### src/rtl/alu_cmd_sequencer.sv
// alu_cmd_sequencer: buffers ALU commands in a small FIFO. It issues them one
// at a time to a registered 8-bit ALU. Each result/status is returned with the
// command tag on a valid/ready response port. Illegal opcodes and ALU timeouts
// come back as error responses.
module alu_cmd_sequencer #(
  parameter int unsigned DEPTH    = 4,
  parameter int unsigned TAG_W    = 4,
  parameter int unsigned WAIT_MAX = 8
) (
  input  logic                       clk,
  input  logic                       reset_n,
  input  logic                       cmd_valid,
  output logic                       cmd_ready,
  input  logic [4:0]                 cmd_op,
  input  logic [7:0]                 cmd_in1,
  input  logic [7:0]                 cmd_in2,
  input  logic [TAG_W-1:0]           cmd_tag,
  output logic                       alu_enable,
  output logic [7:0]                 alu_in1,
  output logic [7:0]                 alu_in2,
  output logic [4:0]                 alu_op,
  input  logic [7:0]                 alu_out,
  input  logic [4:0]                 alu_status,
  input  logic                       alu_ready,
  output logic                       rsp_valid,
  input  logic                       rsp_ready,
  output logic [7:0]                 rsp_data,
  output logic [4:0]                 rsp_status,
  output logic [TAG_W-1:0]           rsp_tag,
  output logic                       rsp_error,
  output logic [$clog2(DEPTH):0]     fifo_count
);

  localparam int unsigned AW      = $clog2(DEPTH);
  localparam int unsigned CW      = AW + 1;
  localparam int unsigned ENTRY_W = 5 + 8 + 8 + TAG_W;
  localparam int unsigned WCW     = $clog2(WAIT_MAX + 1);

  typedef enum logic [1:0] {
    ST_IDLE,
    ST_ISSUE,
    ST_WAIT,
    ST_RESP
  } state_t;

  state_t              state_q, state_d;
  logic [ENTRY_W-1:0]  mem_q [DEPTH];
  logic [ENTRY_W-1:0]  mem_d [DEPTH];
  logic [AW-1:0]       wr_ptr_q, wr_ptr_d;
  logic [AW-1:0]       rd_ptr_q, rd_ptr_d;
  logic [CW-1:0]       count_q, count_d;
  logic [WCW-1:0]      wait_cnt_q, wait_cnt_d;
  logic [WCW-1:0]      wait_cnt_nxt;
  logic [7:0]          rsp_data_q, rsp_data_d;
  logic [4:0]          rsp_status_q, rsp_status_d;
  logic [TAG_W-1:0]    rsp_tag_q, rsp_tag_d;
  logic                rsp_error_q, rsp_error_d;

  logic                full, empty, push, pop;
  logic [ENTRY_W-1:0]  head;
  logic [4:0]          head_op;
  logic [7:0]          head_in1, head_in2;
  logic [TAG_W-1:0]    head_tag;
  logic                head_legal;

  // FIFO status, head decode and push qualification
  always_comb begin
    full       = (count_q == CW'(DEPTH));
    empty      = (count_q == '0);
    push       = cmd_valid && !full;
    head       = mem_q[rd_ptr_q];
    head_op    = head[ENTRY_W-1 -: 5];
    head_in1   = head[ENTRY_W-6 -: 8];
    head_in2   = head[ENTRY_W-14 -: 8];
    head_tag   = head[TAG_W-1:0];
    head_legal = (head_op >= 5'd1) && (head_op <= 5'd13);
  end

  // FIFO storage and pointer/occupancy update
  always_comb begin
    mem_d = mem_q;
    if (push) begin
      mem_d[wr_ptr_q] = {cmd_op, cmd_in1, cmd_in2, cmd_tag};
    end
    wr_ptr_d = push ? wr_ptr_q + AW'(1) : wr_ptr_q;
    rd_ptr_d = pop  ? rd_ptr_q + AW'(1) : rd_ptr_q;
    case ({push, pop})
      2'b10:   count_d = count_q + CW'(1);
      2'b01:   count_d = count_q - CW'(1);
      default: count_d = count_q;
    endcase
  end

  // Sequencer next state: issue, wait for ALU or timeout, hold response
  always_comb begin
    state_d      = state_q;
    wait_cnt_d   = wait_cnt_q;
    wait_cnt_nxt = wait_cnt_q + WCW'(1);
    rsp_data_d   = rsp_data_q;
    rsp_status_d = rsp_status_q;
    rsp_tag_d    = rsp_tag_q;
    rsp_error_d  = rsp_error_q;
    pop          = 1'b0;
    case (state_q)
      ST_IDLE: begin
        // A push on this edge is enough to reach ISSUE in the next cycle
        if (!empty || push) state_d = ST_ISSUE;
      end
      ST_ISSUE: begin
        if (head_legal) begin
          state_d    = ST_WAIT;
          wait_cnt_d = '0;
        end else begin
          pop          = 1'b1;
          rsp_data_d   = '0;
          rsp_status_d = '0;
          rsp_error_d  = 1'b1;
          rsp_tag_d    = head_tag;
          state_d      = ST_RESP;
        end
      end
      ST_WAIT: begin
        if (alu_ready) begin
          pop          = 1'b1;
          rsp_data_d   = alu_out;
          rsp_status_d = alu_status;
          rsp_error_d  = 1'b0;
          rsp_tag_d    = head_tag;
          state_d      = ST_RESP;
        end else if (wait_cnt_nxt == WCW'(WAIT_MAX)) begin
          pop          = 1'b1;
          rsp_data_d   = '0;
          rsp_status_d = '0;
          rsp_error_d  = 1'b1;
          rsp_tag_d    = head_tag;
          state_d      = ST_RESP;
        end else begin
          wait_cnt_d = wait_cnt_nxt;
        end
      end
      ST_RESP: begin
        if (rsp_ready) begin
          state_d = (!empty || push) ? ST_ISSUE : ST_IDLE;
        end
      end
      default: state_d = ST_IDLE;
    endcase
  end

  // All sequencer and FIFO state, cleared asynchronously
  always_ff @(posedge clk or negedge reset_n) begin
    if (!reset_n) begin
      state_q      <= ST_IDLE;
      wr_ptr_q     <= '0;
      rd_ptr_q     <= '0;
      count_q      <= '0;
      wait_cnt_q   <= '0;
      rsp_data_q   <= '0;
      rsp_status_q <= '0;
      rsp_tag_q    <= '0;
      rsp_error_q  <= 1'b0;
      for (int unsigned i = 0; i < DEPTH; i++) begin
        mem_q[i] <= '0;
      end
    end else begin
      state_q      <= state_d;
      wr_ptr_q     <= wr_ptr_d;
      rd_ptr_q     <= rd_ptr_d;
      count_q      <= count_d;
      wait_cnt_q   <= wait_cnt_d;
      rsp_data_q   <= rsp_data_d;
      rsp_status_q <= rsp_status_d;
      rsp_tag_q    <= rsp_tag_d;
      rsp_error_q  <= rsp_error_d;
      mem_q        <= mem_d;
    end
  end

  // ALU drive decoded from registered state and FIFO head; zero when idle
  always_comb begin
    alu_enable = ((state_q == ST_ISSUE) && head_legal) || (state_q == ST_WAIT);
    alu_op     = alu_enable ? head_op  : '0;
    alu_in1    = alu_enable ? head_in1 : '0;
    alu_in2    = alu_enable ? head_in2 : '0;
    cmd_ready  = !full;
    rsp_valid  = (state_q == ST_RESP);
    rsp_data   = rsp_data_q;
    rsp_status = rsp_status_q;
    rsp_tag    = rsp_tag_q;
    rsp_error  = rsp_error_q;
    fifo_count = count_q;
  end

endmodule

### config.mk
export PLATFORM = ihp-sg13g2
export DESIGN_NAME = alu_cmd_sequencer
export DESIGN_NICKNAME = d
export VERILOG_FILES = /design/src/rtl/alu_cmd_sequencer.sv
export SDC_FILE = /design/constraint.sdc
export NUM_CORES = 1
export LEC_CHECK = 0
export ABC_AREA = 1
export CAP_MARGIN = 20
export CORE_MARGIN = 18
export CORE_UTILIZATION = 40
export DETAILED_ROUTE_END_ITERATION = 6
export DONT_BUFFER_PORTS = 1
export PLACE_DENSITY = 0.58
export REMOVE_ABC_BUFFERS = 1
export SLEW_MARGIN = 20
export SYNTH_ARGS = -nofsm -noshare
export SYNTH_HDL_FRONTEND = slang
export SYNTH_SLANG_ARGS = --single-unit
### constraint.sdc
create_clock -name clk -period 2.1 [get_ports clk]
set_input_delay 0.315 -clock clk [delete_from_list [all_inputs] [get_ports clk]]
set_output_delay 0.315 -clock clk [all_outputs]
set_load 0.005 [all_outputs]
### ihp-sg13g2_excerpts/config.mk
# Excerpt of ihp-sg13g2/config.mk
# A value set with ?= is a default, which the design's own settings replace.
export DONT_USE_CELLS += \
sg13g2_lgcp_1 \
sg13g2_sighold \
sg13g2_slgcp_1 \
sg13g2_dfrbp_2
export MIN_ROUTING_LAYER    ?= Metal2
export MAX_ROUTING_LAYER    ?= Metal5
### ihp-sg13g2_excerpts/tech.lef
# Excerpt of ihp-sg13g2/lef/sg13g2_tech.lef
LAYER Metal2
  TYPE ROUTING ;
  DIRECTION VERTICAL ;
  PITCH 0.48 ;
  WIDTH 0.20 ;
END Metal2
LAYER Metal3
  TYPE ROUTING ;
  DIRECTION HORIZONTAL ;
  PITCH 0.42 ;
  WIDTH 0.20 ;
END Metal3
LAYER Metal4
  TYPE ROUTING ;
  DIRECTION VERTICAL ;
  PITCH 0.48 ;
  WIDTH 0.20 ;
END Metal4
LAYER Metal5
  TYPE ROUTING ;
  DIRECTION HORIZONTAL ;
  PITCH 0.42 ;
  WIDTH 0.20 ;
END Metal5
# Excerpt of ihp-sg13g2/lef/sg13g2_stdcell.lef
SITE CoreSite
  CLASS CORE ;
  SIZE 0.48 BY 3.78 ;
END CoreSite
### ihp-sg13g2_excerpts/setRC.tcl
# Excerpt of ihp-sg13g2/setRC.tcl
# Resistance in kohm and capacitance in pF, per um of wire. Final timing uses extracted values instead.
set_layer_rc -layer Metal2 -resistance 2.53519E-03 -capacitance 1.69121E-04
set_layer_rc -layer Metal3 -resistance 1.54329E-03 -capacitance 1.82832E-04
set_layer_rc -layer Metal4 -resistance 6.31424E-04 -capacitance 1.66454E-04
set_layer_rc -layer Metal5 -resistance 6.84051E-04 -capacitance 8.57431E-05
set_wire_rc -signal -resistance 2.07259E-03 -capacitance 1.73072E-04
set_wire_rc -clock -resistance 2.48603E-03 -capacitance 1.44812E-04
### ihp-sg13g2_excerpts/cells.lib
/* Parts of the Liberty data used for synthesis and timing (excerpt, values as in the source).
   Cells: for some kinds of gate, the type with the most instances after synthesis. Some cells of
   the worst setup path after layout are included. Some of that path's arcs have their delay table,
   in full. Other cells, attributes and tables are omitted. */
/* ihp-sg13g2/lib/sg13g2_stdcell_typ_1p20V_25C.lib */
library (sg13g2_stdcell_typ_1p20V_25C) {
  delay_model : table_lookup;
  capacitive_load_unit (1,pf);
  leakage_power_unit : "1pW";
  time_unit : "1ns";
  voltage_unit : "1V";
  nom_temperature : 25;
  nom_voltage : 1.2;
  operating_conditions (sg13g2_stdcell_typ_1p20V_25C) {
    process : 1;
    temperature : 25;
    voltage : 1.2;
  }
  lu_table_template (TIMING_DELAY_7x7ds1) {
    variable_1 : input_net_transition;
    variable_2 : total_output_net_capacitance;
  }
  cell (sg13g2_a22oi_1) {
    area : 10.8486;
    cell_leakage_power : 138.865;
    pin (Y) {
      direction : "output";
      function : "!((A1*A2)+(B1*B2))";
    }
    pin (A1) {
      direction : "input";
      capacitance : 0.00310361;
    }
    pin (A2) {
      direction : "input";
      capacitance : 0.00309569;
    }
    pin (B1) {
      direction : "input";
      capacitance : 0.00303787;
    }
    pin (B2) {
      direction : "input";
      capacitance : 0.00301539;
    }
  }
  cell (sg13g2_buf_1) {
    area : 7.2576;
    pin (X) {
      direction : "output";
      function : "A";
      timing () {
        related_pin : "A";
        timing_sense : positive_unate;
        timing_type : combinational;
        cell_fall (TIMING_DELAY_7x7ds1) {
          index_1 ("0.0186, 0.0966, 0.174, 0.3294, 0.6408, 1.263, 2.5074");
          index_2 ("0.001, 0.0234, 0.039, 0.0648, 0.108, 0.18, 0.3");
          values ( \
            "0.0526983, 0.107891, 0.142774, 0.200168, 0.296146, 0.455843, 0.722237", \
            "0.0854813, 0.142136, 0.177085, 0.234525, 0.330515, 0.491617, 0.756459", \
            "0.105421, 0.163464, 0.198522, 0.256115, 0.352066, 0.511884, 0.778005", \
            "0.132725, 0.194589, 0.229552, 0.287209, 0.383192, 0.54323, 0.809102", \
            "0.16867, 0.237272, 0.27227, 0.32979, 0.425438, 0.585066, 0.851331", \
            "0.212305, 0.292907, 0.329177, 0.387075, 0.482603, 0.641712, 0.908017", \
            "0.262584, 0.362418, 0.402889, 0.463657, 0.559591, 0.719389, 0.985341" \
          );
        }
      }
    }
    pin (A) {
      direction : "input";
      capacitance : 0.00226339;
    }
  }
  cell (sg13g2_dfrbpq_1) {
    area : 48.9888;
    cell_leakage_power : 510.516;
    pin (Q) {
      direction : "output";
      function : "IQ";
    }
    pin (CLK) {
      direction : "input";
      capacitance : 0.00276968;
    }
    pin (D) {
      direction : "input";
      capacitance : 0.00141962;
    }
    pin (RESET_B) {
      direction : "input";
      capacitance : 0.00508666;
    }
    ff (IQ,IQN) {
      clear : "RESET_B'";
      clocked_on : "CLK";
      next_state : "D";
    }
  }
  cell (sg13g2_inv_1) {
    area : 5.4432;
    cell_leakage_power : 63.0032;
    pin (Y) {
      direction : "output";
      function : "!(A)";
    }
    pin (A) {
      direction : "input";
      capacitance : 0.00286745;
    }
  }
  cell (sg13g2_nand2_1) {
    area : 7.2576;
    cell_leakage_power : 81.2456;
    pin (Y) {
      direction : "output";
      function : "!(A*B)";
    }
    pin (A) {
      direction : "input";
      capacitance : 0.00288593;
    }
    pin (B) {
      direction : "input";
      capacitance : 0.00297812;
    }
  }
  cell (sg13g2_nand2_2) {
    area : 10.8864;
    pin (Y) {
      direction : "output";
      function : "!(A*B)";
      timing () {
        related_pin : "B";
        timing_sense : negative_unate;
        timing_type : combinational;
        cell_fall (TIMING_DELAY_7x7ds1) {
          index_1 ("0.0186, 0.0966, 0.174, 0.3294, 0.6408, 1.263, 2.5074");
          index_2 ("0.001, 0.0468, 0.078, 0.1296, 0.216, 0.36, 0.6");
          values ( \
            "0.0335398, 0.133185, 0.199677, 0.309473, 0.493418, 0.799786, 1.31017", \
            "0.0573555, 0.170153, 0.237361, 0.347459, 0.53152, 0.838136, 1.34871", \
            "0.0707263, 0.201703, 0.271956, 0.383336, 0.567648, 0.874229, 1.38559", \
            "0.0874377, 0.253501, 0.332187, 0.450887, 0.638709, 0.946017, 1.45676", \
            "0.109149, 0.33448, 0.431088, 0.567201, 0.771483, 1.08904, 1.60204", \
            "0.141235, 0.454795, 0.580609, 0.752435, 0.993675, 1.34648, 1.8855", \
            "0.190172, 0.620193, 0.797667, 1.02807, 1.33693, 1.76615, 2.37824" \
          );
        }
      }
    }
    pin (A) {
      direction : "input";
      capacitance : 0.00559162;
    }
    pin (B) {
      direction : "input";
      capacitance : 0.00571313;
    }
  }
  cell (sg13g2_nor2_1) {
    area : 7.2576;
    pin (Y) {
      direction : "output";
      function : "!(A+B)";
      timing () {
        related_pin : "A";
        timing_sense : negative_unate;
        timing_type : combinational;
        cell_fall (TIMING_DELAY_7x7ds1) {
          index_1 ("0.0186, 0.0966, 0.174, 0.3294, 0.6408, 1.263, 2.5074");
          index_2 ("0.001, 0.0234, 0.039, 0.0648, 0.108, 0.18, 0.3");
          values ( \
            "0.025147, 0.0766595, 0.111257, 0.168277, 0.263659, 0.422567, 0.687349", \
            "0.0514367, 0.123247, 0.160424, 0.218452, 0.313842, 0.472716, 0.7375", \
            "0.0665129, 0.158645, 0.202051, 0.265063, 0.362905, 0.521918, 0.786488", \
            "0.0866908, 0.21205, 0.267323, 0.343777, 0.45335, 0.618683, 0.883989", \
            "0.113926, 0.290583, 0.365769, 0.466, 0.602317, 0.793894, 1.07699", \
            "0.148626, 0.400171, 0.507214, 0.64446, 0.829718, 1.07396, 1.41199", \
            "0.191444, 0.541828, 0.697173, 0.897456, 1.15292, 1.49153, 1.93182" \
          );
        }
      }
    }
    pin (A) {
      direction : "input";
      capacitance : 0.00304068;
    }
    pin (B) {
      direction : "input";
      capacitance : 0.00291906;
    }
  }
  cell (sg13g2_o21ai_1) {
    area : 9.072;
    cell_leakage_power : 126.64;
    pin (Y) {
      direction : "output";
      function : "!((A1+A2)*B1)";
    }
    pin (A1) {
      direction : "input";
      capacitance : 0.00337155;
    }
    pin (A2) {
      direction : "input";
      capacitance : 0.0033406;
    }
    pin (B1) {
      direction : "input";
      capacitance : 0.00320963;
    }
  }
}
[Word level (Yosys, flattened, before mapping)]
Index checks and enable logic that the tools add are counted.
Operators by class
  $add $sub $neg: 5
  $lt $le $gt $ge: 5
  equality and inequality tests: 14
  muxes and demuxes: 41
  bitwise gates (word level): 2
  reductions and logical operators: 15
Operators by type and width (count)
  100-bit bitwise mux: 1
  25-bit two-way mux: 3
  25-bit binary-select mux with 2-bit select: 1
  25-bit demux with 2-bit select: 1
  8-bit two-way mux: 5
  4-bit two-way mux: 6
  5-bit two-way mux: 4
  4-bit one-hot mux with 2 select lines: 2
  8-bit one-hot mux with 2 select lines: 1
  2-bit != test (second input constant): 5
  5-bit one-hot mux with 2 select lines: 1
  1-bit two-way mux: 8
  2-bit two-way mux: 4
  2-bit one-hot mux with 4 select lines: 1
  2-bit equality test (second input constant): 3
  3-bit greater-or-equal comparator (second input constant): 2
  2-bit inverter with 3-bit output: 2
  3-bit one-hot mux with 2 select lines: 1
  3-bit AND reduction: 2
  5-bit by 1-bit greater-or-equal comparator with 1-bit output (second input constant): 1
  5-bit by 4-bit less-or-equal comparator with 1-bit output (second input constant): 1
  2-bit by 1-bit adder with 2-bit output (second input constant): 2
  4-bit by 1-bit adder with 4-bit output (second input constant): 1
  2-bit by 1-bit equality test with 1-bit output (second input constant): 2
  other kinds (15): 22
Storage, ports and cells
  bits in registers: 131
  input port bits: 43
  output and inout bits: 45
  logic and storage cells: 95

[Depth between registers and ports, before layout]
  depth in word-level cells: 10
  mapped depth: 16
  mapped depth without buffers: 14

[Least setup slack after synthesis]
Ideal clock, no wire load.
  path kind: register to output
  start: register rd_ptr_q[0]
  end: output port alu_in1[3]
  data arrival time: 1086 ps
  data required time: 1785 ps
  path slack: 699 ps
  stages on the path, launching flop included: 14
  buffers on the path: 3
  cell sequence: dfrbpq_1 buf_16 inv_8 nor2_2 buf_8 inv_8 nor2_1 nor3_1 a21oi_2 nand3_1 nand2_2 inv_1 buf_4 a21oi_1
On the way
  longest elaborated chain between the ends: 9
  elaborated cells on any way between the ends: 10
  those cells by class: 2 x order compare; 4 x mux; 1 x bitwise; 3 x reduce/logical
RTL lines
  from (decl): line 50  | logic [AW-1:0] rd_ptr_q, rd_ptr_d;
  from (signal assigned): line 168  | rd_ptr_q <= rd_ptr_d;
  2-bit inverter with 3-bit output (not written as such) (*): line 71  | head = mem_q[rd_ptr_q];
  25-bit binary-select mux with 2-bit select (*): line 71
  25-bit two-way mux (not written as such) (*) (2 in series): line 71
  5-bit by 1-bit greater-or-equal comparator with 1-bit output / 5-bit by 4-bit less-or-equal comparator with 1-bit output (equally long branches): line 76  | head_legal = (head_op >= 5'd1) && (head_op <= 5'd13);
  1-bit logical AND (*): line 76
  1-bit logical AND (*): line 181  | alu_enable = ((state_q == ST_ISSUE) && head_legal) || (state_q == ST_WAIT);
  1-bit logical OR (*): line 181
  via alu_enable: line 18  | output logic alu_enable,
  8-bit two-way mux (*): line 183  | alu_in1 = alu_enable ? head_in1 : '0;
  to (decl): line 19  | output logic [7:0] alu_in1,
The timed path passes the listed nets; every way through them passes the cells marked *. The select of a mux whose other input is x is not followed.

[Worst setup path after layout]
  start: register rd_ptr_q[0]
  end: output port alu_in1[2]
On the way
  longest elaborated chain between the ends: 9
  elaborated cells on any way between the ends: 10
  those cells by class: 2 x order compare; 4 x mux; 1 x bitwise; 3 x reduce/logical
RTL lines (line)
  2-bit inverter with 3-bit output (not written as such) (*): 71
  25-bit binary-select mux with 2-bit select (*): 71
  25-bit two-way mux (not written as such) (*) (2 in series): 71
  5-bit by 1-bit greater-or-equal comparator with 1-bit output / 5-bit by 4-bit less-or-equal comparator with 1-bit output (equally long branches): 76
  1-bit logical AND: 76
  1-bit logical AND: 181
  1-bit logical OR: 181
  8-bit two-way mux (*): 183
Mark *: on every way between the ends. The rest lies on a longest branch, timed or not. The select of a mux whose other input is x is not followed.

[Cells and area after synthesis, for the excerpt's cell types]
Instances and area
  nand2_1: count 136, area 987.0 sq um
  dfrbpq_1: count 131, area 6417.5 sq um
  o21ai_1: count 125, area 1134.0 sq um
  inv_1: count 57, area 310.3 sq um
  a22oi_1: count 33, area 358.0 sq um
  nor2_1: count 26, area 188.7 sq um
  nand2_2: count 11, area 119.8 sq um
  buf_1: count 10, area 72.6 sq um
  other types (21): count 106, area 1204.8 sq um
  all cells: count 635, area 10792.6 sq um

[Worst setup path after layout, arc by arc]
Extracted parasitics: loads include the wires, and delays are computed at the effective capacitance, not at the whole load.
Launch
  path kind: register to output
  clock arrival at the launching flip-flop: 0.3669 ns
Arcs
  dfrbpq_2: arc CLK -> Q, transitions rise -> rise, wire delay to the input 0.0000 ns, input transition 0.0245 ns, load 0.0504 pF, cell delay 0.2469 ns, arrival at the output 0.6137 ns
  nand2_2: arc B -> Y, transitions rise -> fall, wire delay to the input 0.0006 ns, input transition 0.1094 ns, load 0.0325 pF, cell delay 0.1390 ns, arrival at the output 0.7533 ns
  buf_1: arc A -> X, transitions fall -> fall, wire delay to the input 0.0002 ns, input transition 0.1173 ns, load 0.0060 pF, cell delay 0.1035 ns, arrival at the output 0.8570 ns
  nor2b_2: arc A -> Y, transitions fall -> rise, wire delay to the input 0.0000 ns, input transition 0.0308 ns, load 0.0037 pF, cell delay 0.0421 ns, arrival at the output 0.8991 ns
  nor2_1: arc A -> Y, transitions rise -> fall, wire delay to the input 0.0000 ns, input transition 0.0352 ns, load 0.0080 pF, cell delay 0.0482 ns, arrival at the output 0.9474 ns
  nand2_2: arc A -> Y, transitions fall -> rise, wire delay to the input 0.0001 ns, input transition 0.0474 ns, load 0.0136 pF, cell delay 0.0479 ns, arrival at the output 0.9953 ns
  nor2_1: arc A -> Y, transitions rise -> fall, wire delay to the input 0.0001 ns, input transition 0.0504 ns, load 0.0064 pF, cell delay 0.0504 ns, arrival at the output 1.0458 ns
  a21oi_2: arc A1 -> Y, transitions fall -> rise, wire delay to the input 0.0000 ns, input transition 0.0357 ns, load 0.0109 pF, cell delay 0.0777 ns, arrival at the output 1.1236 ns
  nand3_1: arc B -> Y, transitions rise -> fall, wire delay to the input 0.0001 ns, input transition 0.0739 ns, load 0.0096 pF, cell delay 0.1262 ns, arrival at the output 1.2498 ns
  nand2_2: arc A -> Y, transitions fall -> rise, wire delay to the input 0.0001 ns, input transition 0.1032 ns, load 0.0102 pF, cell delay 0.0583 ns, arrival at the output 1.3082 ns
  inv_2: arc A -> Y, transitions rise -> fall, wire delay to the input 0.0000 ns, input transition 0.0513 ns, load 0.0181 pF, cell delay 0.0490 ns, arrival at the output 1.3573 ns
  buf_8: arc A -> X, transitions fall -> fall, wire delay to the input 0.0002 ns, input transition 0.0384 ns, load 0.0527 pF, cell delay 0.0903 ns, arrival at the output 1.4478 ns
  buf_1: arc A -> X, transitions fall -> fall, wire delay to the input 0.0011 ns, input transition 0.0345 ns, load 0.0100 pF, cell delay 0.0816 ns, arrival at the output 1.5305 ns
  a21oi_1: arc B1 -> Y, transitions fall -> rise, wire delay to the input 0.0001 ns, input transition 0.0400 ns, load 0.0116 pF, cell delay 0.1160 ns, arrival at the output 1.6466 ns
At the end point
  data arrival time: 1.6469 ns
  data required time: 1.7850 ns
  path slack: 0.1381 ns

==> flow_summary.ini <==
[status]
status = finished with violations
violations = fanout limit

[clock_network]
clk_pin_slew_ns = 0.02
clockBufferDepth = 3
cts_tree = built
clock_latency_ns = 0.37
cts_htree_levels = 5
cts-hold-fix-buffers = 0
root_buffer = buf_8
cts_buffers = 49
clkSinkCount = 131

[timing]
fin_crit_ns = 1.96
fmax_mhz = 510
hold_ws_ns = 0.0532
fin_crit_sh_pct = 93.4
relSlewSlack_pct = 83.7
hold_violations = 0
maxSlewViolCount = 0
setup_viol = 0
max_slew.worst_pin.slew_ns = 0.410
rsz0062_at_grt = yes
totalNegativeSetupSlack_ns = 0
drv_fanout = 1
fin_worst_skew_ns = 0.00464

[die]
die_h_microns = 200
die_x_microns = 200
ios = 88
num_rows = 43
tap_cells = 0
die-area_sq_um = 40100
start_util_pct = 40.6
core_area_sq_um = 26600

[routing]
antenna_left = 0
wl_per_cell_microns = 29.2
drt-vias-per-instance = 6.33
wl_metal4_microns = 256
wl_microns = 20900
metal2_length_microns = 10300
vias = 4523
drtIter0Drc = 216
first_pass_iters = 4
route.detailed.drc = 0
dr_wl_metal3_microns = 10300

[setup_path]
crit_required_ns = 1.78
reg2reg_to = mem_q[12]
cpPeakStageDelay_ns = 0.25
reg2reg_slack_ns = 0.45
worstReg2RegStart = fifo_count[0]
setup.worst_path.start = rd_ptr_q[0]
crit_path_top_delay_cell = dfrbpq_2
path_cells = nand2_2 -> buf_1 -> nor2b_2 -> nor2_1 -> nand2_2 -> nor2_1 -> a21oi_2 -> nand3_1 -> nand2_2 -> inv_2 -> buf_8 -> buf_1 -> a21oi_1
crit_type = register to output port
cp_max_fo = 8
worst_setup_path_start_kind = register
ff2ff_path_depth = 8
cp-end-kind = output port
arrival_ns = 1.65
cpMostUsedCell = nand2_2

[pwr]
power_w = 0.0110
p_clk_share_pct = 28.8
peakVddDrop_v = 0.0120
leakagePower_nw = 971
power_switching_w = 0.00285
p_int_w = 0.00817
p_comb_share_pct = 22.7
seqPwrFrac_pct = 48.5
switching_share_pct = 25.9
power_density_nw_per_um2 = 883

[final_layout]
diodes = 0
num-nets-final = 757
final_cells = 715
drive_above_1_share_pct = 13.7
final_core_util_pct = 46.9
areaGrowthSynthToFinish_pct = 15.6

[global_routing]
grt_start_max_net_pins = 132
first_global_vias = 4804
grt_pass1_wl_microns = 32300
grt-ovfl-total = 0
grtUsageTotal_pct = 7.04
grt_antenna_before_repair = 0

[worst_hold_path]
worstHoldStart = alu_status[3]
min_to = rsp_status[3]
min_path_type = input pin to register
hold_depth = 2

[synthesis]
synth_seq_cells = 131
yosysMostFrequentCell = nand2_1
ys_top_cells_by_area = dfrbpq_1 59%, o21ai_1 11%, nand2_1 9.1%
ys_dominant_reg_cell = dfrbpq_1
synthCells = 635
synth-seq-area-share_pct = 59.5
synth-compound-area-share_pct = 15.7
synth_area_leader_cell = dfrbpq_1
syn-mean-instance-area_sq_um = 17.0
yosysTopAreaCellShare_pct = 59.5
synth_comb_area_leader = simple AND/OR/NAND/NOR gates
ys_warn_count = 1
yosys.area_share.simple_pct = 16.1
yosys.area_share.xor_xnor_pct = 0.538
synthMuxAreaShare_pct = 0.672
synth_commonest_cells = 136 x nand2_1, 131 x dfrbpq_1, 125 x o21ai_1
syn_area_sq_um = 10800
synth_cell_types = 29

[placed_design]
gp_congestion = 0.518
io_buffers = 0
dp_hpwl_microns = 14600
place_inst = 652

[flow_run]
maxCapViolCount = 0
final cells by class:
class,count,area [sq um]
Clock buffer,49,1500
Clock inverter,3,16.3
Fill cell,1527,14100
Inverter,60,359
Multi-Input combinational cell,405,3620
Sequential cell,131,6420
Timing Repair Buffer,67,562
sequential cells by signal, indices dropped and copies added (netlist names), 2 cells and up:
register and flops:
fifo_count 3, wr_ptr_q 2, rsp_status 5, rsp_data 8
rsp_tag 4, state_q 2, rd_ptr_q 2, wait_cnt_q 4
mem_q 100
worst max path at each step:
stage / endpoint / cells after the start
2_1_floorplan: mem_q[50] / 6
3_3_place_gp: alu_in2[0] / 12
3_5_place_dp: alu_in2[5] / 12
4_1_cts: alu_in2[5] / 11
5_1_grt: alu_in1[2] / 13
6_report: alu_in1[2] / 13
cell usage in the layout (no fill, tap or decap), drive strengths merged:
cell,synthesis,layout
inv,60,63
nor4,1,1
nand4,2,2
nand3,9,9
o21ai,125,125
buf,39,116
nor3,8,8
nor2,33,33
dfrbpq,131,131
and2,1,1
a21o,1,1
a22oi,33,33
mux2,4,4
nand2b,11,11
a21oi,20,20
nand2,147,147
nor2b,6,6
xnor2,4,4
power groups by stage:
stage               clock (W)  sequential [W]  combinational (W)
floorplan                   0         0.00522            0.00159
global placement            0         0.00536            0.00229
detailed placement          0         0.00537            0.00233
CTS                   0.00320         0.00536            0.00240
global route          0.00332         0.00544            0.00285
finish                0.00317         0.00535            0.00250
worst max-delay path: cells and delay by family, from the launching register on:
| family | cells | cell delay, ns |
|---|---|---|
| and+or+nand+nor | 7 | 0.52 |
| buffers and inverters | 4 | 0.32 |
| DFF | 1 | 0.25 |
| AOI/OAI and AO/OA | 2 | 0.20 |
routing by layer:
layer   vias up  track usage (%)  share of wire (%)
Metal5        -                0                  0
Metal3       43             12.6                 49
Metal1     2361                -                  -
Metal2     2119             15.8                 50
Metal4        0           0.0775                1.2
kinds of logic (layout without fill, tap and decap cells):
| group | count (synthesis) | after routing |
|---|---|---|
| DFF | 131 | 131 |
| buffers and inverters | 99 | 179 |
| and+or+nand+nor | 218 | 218 |
| muxes | 4 | 4 |
| xor gates and xnor gates | 4 | 4 |
| AOI/OAI and AO/OA | 179 | 179 |
timing repair:
item | 4_1_cts | 5_1_grt
pin swaps | 3 | 2
setup endpoints to repair | 18 | 18
resized for setup | 3 | 17
hold endpoints to repair | 0 | 0
setup buffers | 9 | 2
metrics by stage:
| stage | area [sq um] | setup WS, ns |
|---|---|---|
| finish | 12500 | 0.138 |
| detailed placement | 10800 | 0.183 |
| CTS | 12400 | 0.0114 |
| floorplan | 10300 | 0.188 |
| global route | 12500 | -0.0146 |
| global placement | 10800 | 0.282 |
(Power assumes the default switching activity.)
